--- config.mk ---
export PLATFORM = asap7
export DESIGN_NAME = cache_arbiter
export DESIGN_NICKNAME = d
export VERILOG_FILES = /design/src/rtl/cache_arbiter.sv
export SDC_FILE = /design/constraint.sdc
export NUM_CORES = 1
export LEC_CHECK = 0
export ABC_AREA = 0
export BUFFER_PORTS_ARGS = -buffer_cell BUFx2_ASAP7_75t_R
export CAP_MARGIN = 20
export CORE_AREA = 1 1 46.8 47
export CORNER = BC
export CTS_BUF_LIST = BUFx16f_ASAP7_75t_R
export DETAILED_ROUTE_END_ITERATION = 7
export DIE_AREA = 0 0 47.8 48
export MAX_ROUTING_LAYER = M5
export PLACE_DENSITY = 0.38
export SLEW_MARGIN = 25
export SYNTH_ARGS = -nofsm -noshare
export SYNTH_HDL_FRONTEND = slang
export SYNTH_SLANG_ARGS = --single-unit
--- constraint.sdc ---
# times in ps, capacitances in fF
create_clock -name clk -period 599 [get_ports clk]
set_input_delay 119.8 -clock clk [delete_from_list [all_inputs] [get_ports clk]]
set_output_delay 119.8 -clock clk [all_outputs]
set_load 1 [all_outputs]
--- src/rtl/cache_arbiter.sv ---
// cache_arbiter: shares one line-granular memory port between an I-cache and
// a D-cache. Round-robin on ties, one transaction in flight, at least one
// idle cycle between transactions, and a one-cycle mask that stops a stale
// request from being re-granted right after its own response.
//
// Handshake semantics (all three sides): a requester raises x_pmem_read
// (or d_pmem_write) with a stable line address and holds it until it sees
// x_pmem_resp for one cycle; the arbiter raises mem_read or mem_write and
// holds it, with address/data constant, until memory answers with a
// one-cycle mem_resp, which is forwarded combinationally to the owner in
// that same cycle together with mem_rdata.
module cache_arbiter (
  input  logic         clk,
  input  logic         rst,
  input  logic         i_pmem_read,
  input  logic [31:0]  i_pmem_address,
  output logic [255:0] i_pmem_rdata,
  output logic         i_pmem_resp,
  input  logic         d_pmem_read,
  input  logic         d_pmem_write,
  input  logic [31:0]  d_pmem_address,
  input  logic [255:0] d_pmem_wdata,
  output logic [255:0] d_pmem_rdata,
  output logic         d_pmem_resp,
  output logic         mem_read,
  output logic         mem_write,
  output logic [31:0]  mem_address,
  output logic [255:0] mem_wdata,
  input  logic [255:0] mem_rdata,
  input  logic         mem_resp
);

  typedef enum logic [1:0] {
    ST_IDLE    = 2'd0,
    ST_SERVE_I = 2'd1,
    ST_SERVE_D = 2'd2
  } state_e;

  localparam logic GRANT_I = 1'b0;
  localparam logic GRANT_D = 1'b1;

  // All control state lives in one struct so a checker can bind to ctrl_q
  // and see the FSM state, the round-robin pointer and the stale masks.
  typedef struct packed {
    state_e state;
    logic   last_grant;
    logic   mask_i;
    logic   mask_d;
  } ctrl_t;

  localparam ctrl_t CTRL_RESET = '{
    state:      ST_IDLE,
    last_grant: GRANT_I,
    mask_i:     1'b0,
    mask_d:     1'b0
  };

  ctrl_t         ctrl_q, ctrl_d;
  logic [31:0]   addr_q, addr_d;
  logic [255:0]  wdata_q, wdata_d;
  logic          op_write_q, op_write_d;

  logic          req_i;
  logic          req_d;
  logic          serving;

  // Effective requests: a requester just answered is ignored for one cycle.
  always_comb begin
    req_i = i_pmem_read & ~ctrl_q.mask_i;
    req_d = (d_pmem_read | d_pmem_write) & ~ctrl_q.mask_d;
  end

  // State register and latched transaction; reset aborts anything in flight.
  always_ff @(posedge clk) begin
    if (!rst) begin
      ctrl_q     <= CTRL_RESET;
      addr_q     <= '0;
      wdata_q    <= '0;
      op_write_q <= 1'b0;
    end else begin
      ctrl_q     <= ctrl_d;
      addr_q     <= addr_d;
      wdata_q    <= wdata_d;
      op_write_q <= op_write_d;
    end
  end

  // Next-state: grant from IDLE, complete on mem_resp, arm the one-cycle mask.
  always_comb begin
    ctrl_d        = ctrl_q;
    ctrl_d.mask_i = 1'b0;
    ctrl_d.mask_d = 1'b0;
    addr_d        = addr_q;
    wdata_d       = wdata_q;
    op_write_d    = op_write_q;
    case (ctrl_q.state)
      ST_IDLE: begin
        // D wins when alone, or on a tie when I had the previous grant.
        if (req_d && (!req_i || (ctrl_q.last_grant == GRANT_I))) begin
          ctrl_d.state = ST_SERVE_D;
          addr_d       = d_pmem_address;
          wdata_d      = d_pmem_wdata;
          // A simultaneous read+write is treated as the writeback.
          op_write_d   = d_pmem_write;
        end else if (req_i) begin
          ctrl_d.state = ST_SERVE_I;
          addr_d       = i_pmem_address;
          wdata_d      = '0;
          op_write_d   = 1'b0;
        end
      end
      ST_SERVE_I: begin
        if (mem_resp) begin
          ctrl_d.state      = ST_IDLE;
          ctrl_d.last_grant = GRANT_I;
          ctrl_d.mask_i     = 1'b1;
        end
      end
      ST_SERVE_D: begin
        if (mem_resp) begin
          ctrl_d.state      = ST_IDLE;
          ctrl_d.last_grant = GRANT_D;
          ctrl_d.mask_d     = 1'b1;
        end
      end
      default: begin
        ctrl_d.state = ST_IDLE;
      end
    endcase
  end

  // Outputs: strobes only from latched copies, responses only to the owner,
  // everything forced low while reset is held.
  always_comb begin
    mem_read     = 1'b0;
    mem_write    = 1'b0;
    mem_address  = '0;
    mem_wdata    = '0;
    i_pmem_resp  = 1'b0;
    i_pmem_rdata = '0;
    d_pmem_resp  = 1'b0;
    d_pmem_rdata = '0;
    serving      = rst && ((ctrl_q.state == ST_SERVE_I) || (ctrl_q.state == ST_SERVE_D));
    if (serving) begin
      mem_read    = ~op_write_q;
      mem_write   = op_write_q;
      mem_address = addr_q;
      mem_wdata   = wdata_q;
      if (mem_resp) begin
        if (ctrl_q.state == ST_SERVE_I) begin
          i_pmem_resp  = 1'b1;
          i_pmem_rdata = mem_rdata;
        end else begin
          d_pmem_resp  = 1'b1;
          d_pmem_rdata = mem_rdata;
        end
      end
    end
  end

endmodule

Yosys cells after proc, flatten, opt, wreduce, memory -nomap -nowiden

Index checks and enable logic that the tools add are counted.

Bitwise gates (word level): 7
Eq/ne operators: 5
Reduce and logical (&&, ||, !) cells: 13
Mux-type cells: 29

Operators with widths:

| operator           | count |
|---|---|
| $mux 256           | 9 |
| $mux 32            | 3 |
| $mux 1             | 11 |
| $pmux 2 s3         | 1 |
| $reduce_and 2->1   | 3 |
| $reduce_and 3->1   | 2 |
| $mux 2             | 2 |
| $mux 4             | 1 |
| $ne 2x2->1 const B | 2 |
| $not 1->1          | 4 |
| $reduce_bool 2->1  | 2 |
| $mux 3             | 1 |
| $ne 3x3->1 const B | 1 |
| $and 1x1->1        | 2 |
| $eq 2x1->1 const B | 1 |
| $eq 2x2->1 const B | 1 |
| $logic_and 1x1->1  | 2 |
| $logic_not 2->1    | 1 |
| $logic_or 1x1->1   | 2 |
| $pmux 1 s2         | 1 |
| $logic_not 1->1    | 1 |
| $or 1x1->1         | 1 |

Input bits: 582
Output and inout port bits: 804
Flip-flop bits (word level): 294
Logic and storage cells: 61

Logic depth before layout (Yosys ltp)

Gate-level depths: netlist of run 1.

Depth after elaboration: 7
Gate-level depth with buffers: 8
Mapped depth without buffers: 4

Worst setup path after synthesis of run 1

No wires, ideal clock.

Path type: input to output
From: input mem_resp
To: output d_pmem_rdata[100]
Data required time: 479.2 ps
Stages on the path: 5
Buffers on the path: 3
Slack: 243.4 ps
Arrival: 235.8 ps
Cells stage by stage: BUFx2 -> AND4x1 -> BUFx2 -> BUFx2 -> AND2x2

Cells in the longest elaborated chain, start to end: 2

Ends and longest elaborated chain:

| item            | RTL line | RTL |
|---|---|---|
| start, declared | 30       | `input logic mem_resp` |
| $mux 256        | 149      | `if (mem_resp) begin` |
| $mux 256        | 144      | `if (serving) begin` |
| end, declared   | 23       | `output logic [255:0] d_pmem_rdata,` |

No other way between the ends.

Worst setup path in the final report of run 1

From: input rst
To: output d_pmem_rdata[157]

Cells in the longest elaborated chain, start to end: 2

Ends and longest elaborated chain:

| item              | RTL line | RTL |
|---|---|---|
| start, declared   | 14       | `input logic rst,` |
| $logic_and 1x1->1 | 143      | `serving = rst && ((ctrl_q.state == ST_SERVE_I) \|\| (ctrl_q.state == ST_SERVE_D));` |
| $mux 256          | 144      |  |

No other way between the ends.

==> results of run 1 <==
[flip-flops by register name, summed over array words and instances, names as in the netlist]
name / flops
addr_q: 32
ctrl_q: 5
op_write_q: 1
wdata_q: 256
[stage by stage]
| step | setup WS [ps] | std cells | hold slack, ps | instance area [µm²] |
|---|---|---|---|---|
| floorplan | 243 | 1993 | 44.6 | 232 |
| global placement | 141 | 3619 | 45.2 | 332 |
| detailed placement | 148 | 3619 | 45.5 | 332 |
| CTS | 138 | 3650 | 45.9 | 339 |
| global route | 113 | 3652 | 46.8 | 340 |
| finish | 118 | 3652 | 45.6 | 340 |
[final timing paths]
path                                                 from                   endpoint  slack (ps)  cells past startpoint
worst max register to register       ctrl_q[1]$_SDFF_PN0_    addr_q[21]$_SDFFE_PN0P_         293                      4
worst min-delay path            wdata_q[132]$_SDFFE_PN0P_  wdata_q[132]$_SDFFE_PN0P_          46                      2
worst max-delay path                                  rst          d_pmem_rdata[157]         118                      6
worst min register to register  wdata_q[132]$_SDFFE_PN0P_  wdata_q[132]$_SDFFE_PN0P_          46                      2
[per-layer routing]
metal  vias to the layer above  wire (µm)  global-route usage
M7                           -          0                   -
M6                           0          0                   -
M5                           0       2410              0.0697
M4                         848       2270              0.0529
M3                        2035       7260               0.156
M2                       13300       5820               0.158
M1                        9157          -                   -
[final cells by class]
class / instances / area (µm²)
clock buffers: 20 / 6.42
clock inverters: 11 / 1.01
fillers: 9108 / 1760
inverters: 259 / 11.3
multi-input cells: 1212 / 116
flip-flops and latches: 294 / 85.7
well taps: 426 / 12.4
repair buffers: 1430 / 106
[tightest hold or removal path: cells and delay by family (launching register included)]
family | cells | cell delay, ps
AO/OA/AOI/OAI | 1 | 16
flip-flops | 1 | 35
buffers and inverters | 1 | 7
[layout by cell type, fill, tap and decap left out, drive strengths merged]
master,Yosys,layout
AND4,5,5
INV,259,269
AND3,260,260
AOI21,3,3
AO32,257,257
CKINVDC,0,1
AO21,35,35
DFFHQN,294,294
OA211,64,64
BUF,228,1450
NAND2,36,36
AND2,512,512
OAI21,2,2
OA21,3,3
NOR2,34,34
XOR2,1,1
[kinds of logic after synthesis]
kind of cell	count (synthesis)	synth area share
AO/OA/AOI/OAI	364	0.181
XOR/XNOR	1	0.000691
buffers and inverters	487	0.129
flip-flops	294	0.370
AND/OR/NAND/NOR	847	0.320
[power breakdown]
| part | internal, mW | switching (mW) | total, mW |
|---|---|---|---|
| Sequential | 0.869 | 0.0315 | 0.900 |
| Combinational | 0.260 | 0.336 | 0.596 |
| Clock | 0.313 | 0.304 | 0.617 |
==> metrics.txt, run 1 <==
status completed; clk sinks 294; cell with the most instances after synthesis AND2x2; I/O Buffers 1385; crit end category output port; Skew-Pair Late Insertion Delay 58 ps; crit path launch type input port; MaxCap Viol Count 0; # diodes 0; Syn. warnings 1; share of layout cells above drive strength 1 0.647; Unique masters post-synth 21; CP bufs+invs 4; Post-DRT Antenna Nets 0; Remaining DRCs 0; final wirelength 17800 µm; RSZ-0062 raised after global routing no; CTS Hold Bufs 0; LEAKAGE 227 nW; gp weighted congestion 0.712; TNS Setup 0 ps; period utilization 0.804; largest net degree at the start of global routing 137; Max Fclk 2080 MHz; Layout Utilization 0.162; Final nets 3797; Final Setup Violations 0; Vias 25400; Final Critical Period 481 ps; CP peak stage delay 52 ps; critical path type in -> out; Post-CTS Setup Inserts 0; drt pass-1 iters 4; Fin. Hold Viols 0; initial core utilization 0.110; Clock transition at path regs 14 ps; Yosys top cell area share 0.370; Hold Path Class reg -> reg; ranking of synthesized cells by area DFFHQNx1 (37%), AND2x2 (19%), AO32x1 (11%); CP delay by family, top buffers and inverters; post-DR vias/cell 6.95; clk buf depth 3; CTS Buf Count 18; CP arrival 362 ps; Netlist Area Pre-Place 232 µm²; net count after synthesis 2575; post-DR wirelength/cell 4.86 µm; max_slew headroom 0.288; crit path cell chain BUFx8 -> AND4x2 -> BUFx6f -> BUFx3 -> AND2x2 -> BUFx2; CTS tree done; root buf cell BUFx16f; DP Wirelength 15200 µm; Final Power 2.11 mW; die area 0.00229 mm²; first-pass GRT wire length 22100 µm; Core Footprint 0.00210 mm²; Top Ports 1386; Rows 170; slowest library cell on the worst path AND4x2; top_reg_cell synth DFFHQNx1; synthesized area per cell 0.116 µm²; top post-synthesis cells by count AND2x2 (512), DFFHQNx1 (294), AND3x1 (260); worst-margin pin slew 228 ps; VDD IR max 2790 µV; GRT Util Overall 0.114; pwr/cell area 6220 mW/mm²; vias in the first global route 23200; Post-Syn Instances 1993; crit path max fanout 52; Chip Width 47.8 µm; global route overflow 0; Synth Register Bits 294; area growth from synthesis to layout 46.5%; register area share after synthesis 0.370; initial DRC count 543; Req. time, crit path 479 ps; Yosys top cell by area DFFHQNx1; fraction of synthesis flops using an asynchronous set or reset pin 0; skew final 4.43 ps; fin. max-slew vios 0; die span in y 48 µm; Gates resized, CTS repair 0; Max H-tree Level 1
(Power assumes the default switching activity.)
==> inputs of run 2 (changes only) <==
- CORE_AREA: 1 1 46.8 47 -> 1 1 46.5 46.7
- DIE_AREA: 0 0 47.8 48 -> 0 0 47.5 47.7
- PLACE_DENSITY: 0.38 -> 0.39
- clock period: 599 -> 393 ps (I/O delays scaled with it)
==> run 2 against run 1 <==
Net effect: sequential cell count did not move; first-iteration DRC count rose by 5.7%; routed wire length rose by 1.5%; cell count rose by 0.60%; die area fell by 1.2%; register-to-register slack got worse by 160 ps; power rose by 56%; clock power rose by 60%; combinational power rose by 56%; global-route usage rose by 0.33 points; critical path type is now reg -> out.
==> metrics.txt, run 2 (synthesis gave the netlist of run 1 again) <==
post-DR wirelength/cell 4.91 µm; gp weighted congestion 0.734; Remaining DRCs 0; largest reg by FF count wdata_q; CP arrival 301 ps; Rows 168; clk buf depth 3; Clock transition at path regs 15 ps; LEAKAGE 230 nW; MaxCap Viol Count 0; die span in y 47.7 µm; critical path type reg -> out; Vias 25700; M2 wire length 5710 µm; Top Ports 1386; DP Wirelength 15700 µm; period utilization 0.967; worst reg2reg endpoint wdata_q[59]$_SDFFE_PN0P_; Max H-tree Level 1; initial core utilization 0.112; M3 usage in global routing 0.167; I/O Buffers 1385; die area 0.00227 mm²; status completed; post-route setup slack 13.1 ps; Hold Path Class in -> reg; skew final 5.44 ps; pwr/cell area 9600 mW/mm²; worst hold path stage count 2; Final nets 3822; crit end category output port; max reg flops 256; commonest non-fill, non-tap cell in the layout BUFx2; sequential power share 0.417; Skew-Pair Late Insertion Delay 61 ps; M3 routed WL 7640 µm; initial DRC count 574; worst-margin pin slew 167 ps; share of layout cells above drive strength 1 0.650; Max Fclk 2630 MHz; clk sinks 294; # diodes 0; worst r2r path cells 5; crit path max fanout 69; crit path launch type register; TNS Setup 0 ps; Post-Place Setup Slack 35.1 ps; # fillers 8897; root buf cell BUFx16f; GRT M2 Usage 0.158; Core Footprint 0.00206 mm²; worst r2r src ctrl_q[4]$_SDFFE_PN0P_; CTS Buf Count 20; first-pass GRT wire length 22400 µm; routing usage on M4 0.0575; vias in the first global route 23300; GRT Util Overall 0.117; Hold EP wdata_q[89]$_SDFFE_PN0P_; Psw 1.05 mW; VDD IR max 4270 µV; R2R Setup Slk 134 ps; Fin. Hold Viols 0; max_slew headroom 0.479; Final Critical Period 380 ps; Post-DRT Antenna Nets 0; fin. max-slew vios 0; busiest grt layer M3; most frequent cells in the layout BUFx2 (1384), AND2x2 (512), DFFHQNx1 (293); RSZ-0062 raised after global routing no; Gate power share 0.283; Final Setup Violations 0; post-DR vias/cell 7.00; Chip Width 47.5 µm; global route overflow 0; CTS tree done; drt pass-1 iters 5; Hold Crit Start d_pmem_wdata[89]; final wirelength 18000 µm; M4 Wirelength 2380 µm; Int Pwr 2.24 mW; Top Registers wdata_q x256, addr_q x32, ctrl_q x5; Net Sw Frac 0.320; Req. time, crit path 314 ps; CTS Hold Bufs 0; clock power share 0.300; area growth from synthesis to layout 47.7%; largest net degree at the start of global routing 88
## run 2: repair_timing
item	in CTS	in global routing
setup buffers	2	0
gates resized for setup	1	0
setup endpoints to repair	308	0
## run 2: power by group through the flow
stage,Clock (mW),Sequential (mW),Combinational [mW]
floorplan,0,1.40,0.598
global placement,0,1.41,0.938
detailed placement,0,1.41,0.938
CTS,1.01,1.37,0.944
global route,1.04,1.38,0.984
finish,0.986,1.37,0.932
## run 2: how the worst max path moves through the flow
stage                      startpoint           endpoint  cells after the start
2_1_floorplan                mem_resp  d_pmem_rdata[100]                      5
3_3_place_gp                      rst  d_pmem_rdata[246]                      5
3_5_place_dp                      rst  d_pmem_rdata[246]                      5
4_1_cts        ctrl_q[4]$_SDFFE_PN0P_  d_pmem_rdata[246]                      5
5_1_grt        ctrl_q[3]$_SDFFE_PN0P_  i_pmem_rdata[216]                      6
6_report       ctrl_q[3]$_SDFFE_PN0P_  d_pmem_rdata[246]                      6
## run 2: critical path, cell delays in order (launching register included)
cell      delay [ps]
DFFHQNx1          43
BUFx3             24
AND4x2            35
BUFx6f            16
BUFx16f           17
AND2x2            35
BUFx2             17
## run 2: cell type report
| type | instances | area (µm²) | area share |
|---|---|---|---|
| Sequential cell | 294 | 85.7 | 0.250 |
| Clock inverter | 14 | 1.46 | 0.00426 |
| Timing Repair Buffer | 1453 | 109 | 0.317 |
| Inverter | 259 | 11.3 | 0.0331 |
| Clock buffer | 21 | 6.74 | 0.0197 |
| Multi-Input combinational cell | 1212 | 116 | 0.340 |
| Tap cell | 421 | 12.3 | 0.0358 |
## run 2: routing by layer
| metal | part of all wire | up-vias |
|---|---|---|
| M1 | - | 9209 |
| M2 | 0.32 | 13400 |
| M3 | 0.42 | 2156 |
| M4 | 0.13 | 898 |
| M5 | 0.13 | 0 |
| M6 | 0 | 0 |
| M7 | 0 | - |
## run 2: through the flow
step                      hold slack [ps]   util  total power, mW  std cells  cell area, µm²
after floorplan                      44.6      -             2.00       1993             232
after global placement               45.2  0.162             2.35       3636             334
after detailed placement             45.5  0.162             2.35       3636             334
after CTS                            8.36  0.166             3.33       3673             342
after global routing                 17.6  0.166             3.41       3674             343
final                                22.9  0.166             3.29       3674             343
==> inputs of run 3 (changes only) <==
- clock period: 393 -> 320 ps (I/O delays scaled with it)
==> run 3 against run 2 <==
Net effect: the flow now finishes with violations (negative setup slack); sequential cell count stayed put; clock skew down 0.44 ps; critical endpoint is now mem_wdata[181]; critical path depth increased by 1; non-clock buffer count grew 202; power rose by 33%; worst setup slack got worse by 19 ps; first-iteration DRC count fell by 17%; worst hold slack got worse by 10 ps; combinational power grew 50%; register-to-register slack worse by 96 ps.
==> metrics.txt, run 3 (synthesis gave the netlist of run 1 again) <==
global route overflow 0; pwr/cell area 11400 mW/mm²; CP bufs+invs 5; WHS 12.4 ps; root buf cell BUFx16f; clk sinks 294; max_slew headroom 0.264; max reg flops 256; Storage cell area 85.7 µm²; gp weighted congestion 0.737; drt pass-1 iters 4; first-pass GRT wire length 22700 µm; CP delay by family, top buffers and inverters; # fillers 9026; MaxCap Viol Count 0; slowest library cell on the worst path DFFHQNx1; largest net degree at the start of global routing 154; fin. max-slew vios 0; Clock transition at path regs 17 ps; RSZ-0062 raised after global routing yes; post-DR wirelength/cell 4.83 µm; Rows 168; VDD IR max 4670 µV; initial DRC count 479; CP peak stage delay 44 ps; TNS Setup -38.7 ps; Layout Utilization 0.185; largest reg by FF count wdata_q; Fin. Hold Viols 0; Top Ports 1386; Skew-Pair Late Insertion Delay 61 ps; status finished with violations; die area 0.00227 mm²; I/O Buffers 1385; Req. time, crit path 256 ps; Final Setup Violations 27; commonest non-fill, non-tap cell in the layout BUFx2; share of layout cells above drive strength 1 0.671; post-route setup slack -5.90 ps; DP Wirelength 15700 µm; clk buf depth 3; multi-input combinational cell area 122 µm²; Top Registers wdata_q x256, addr_q x32, ctrl_q x5; GRT Util Overall 0.118; Core Footprint 0.00206 mm²; Vias 27100; die span in y 47.7 µm; Remaining DRCs 0; final wirelength 18700 µm; Final Critical Period 326 ps; critical path type reg -> out; crit end category output port; post-DR vias/cell 6.98; crit path launch type register; CTS Buf Count 19; crit path cell chain BUFx6f -> XOR2x2 -> BUFx3 -> BUFx6f -> BUFx6f -> AND3x1 -> BUFx2; vias in the first global route 24000; initial core utilization 0.112; # diodes 0; skew final 5.00 ps; period utilization 1.02; most frequent cells in the layout BUFx2 (1321), AND2x2 (430), DFFHQNx1 (294); Crit path top cell by count BUFx6f; Max Fclk 3070 MHz; Final nets 4023; Max H-tree Level 1; Chip Width 47.5 µm; failing checks negative setup slack; CP arrival 262 ps; CTS tree done; worst-margin pin slew 235 ps; LEAKAGE 279 nW; Hold Path Class in -> reg; Post-DRT Antenna Nets 0; crit path max fanout 21; area growth from synthesis to layout 64.8%
run 3: final timing paths:
check | start | endpoint | slack, ps | depth (start not counted)
setup / recovery | ctrl_q[3]$_SDFFE_PN0P_ | mem_wdata[181] | -6 | 7
setup reg to reg | ctrl_q[4]$_SDFFE_PN0P_ | wdata_q[124]$_SDFFE_PN0P_ | 38 | 6
hold / removal | d_pmem_wdata[222] | wdata_q[222]$_SDFFE_PN0P_ | 12 | 2
hold reg to reg | wdata_q[175]$_SDFFE_PN0P_ | wdata_q[175]$_SDFFE_PN0P_ | 46 | 2
run 3: where the power goes:
group	switching [mW]	internal (mW)	leakage (nW)	total [mW]
registers	0.0574	1.63	47.7	1.68
logic	0.713	0.686	223	1.40
clock network	0.593	0.699	8.40	1.29
total	1.36	3.01	279	4.38
run 3: layer usage:
metal	GRT usage	up-vias	routed length (µm)
M2	0.166	14400	6220
M5	0.0556	0	2050
M4	0.0500	901	2080
M3	0.176	2168	8370
M1	-	9610	-
M6	-	0	0
M7	-	-	0
run 3: area by class of cell:
type	count	area share
repair buffers	1655	0.374
flip-flops and latches	294	0.224
clock buffers	24	0.0201
inverters	259	0.0297
clock inverters	9	0.00202
well taps	421	0.0321
multi-input cells	1212	0.318
run 3: timing repair:
item / CTS / global route
gates resized for setup: 119 / 410
hold endpoints to repair: 106 / 0
cloned: 10 / 36
endpoints found under the setup margin: 521 / 605
pin swaps: 8 / 42
hold buffers: 106 / 0
setup buffers: 6 / 33
run 3: stage by stage:
stage	cell area (µm²)	worst slack, ps	power, mW	instances
finish	382	-5.90	4.38	3874
global route	382	-20.7	4.52	3874
CTS	359	-11.5	4.25	3806
detailed placement	336	20.7	2.89	3651
global placement	336	21.4	2.89	3651
floorplan	232	76.0	2.46	1993
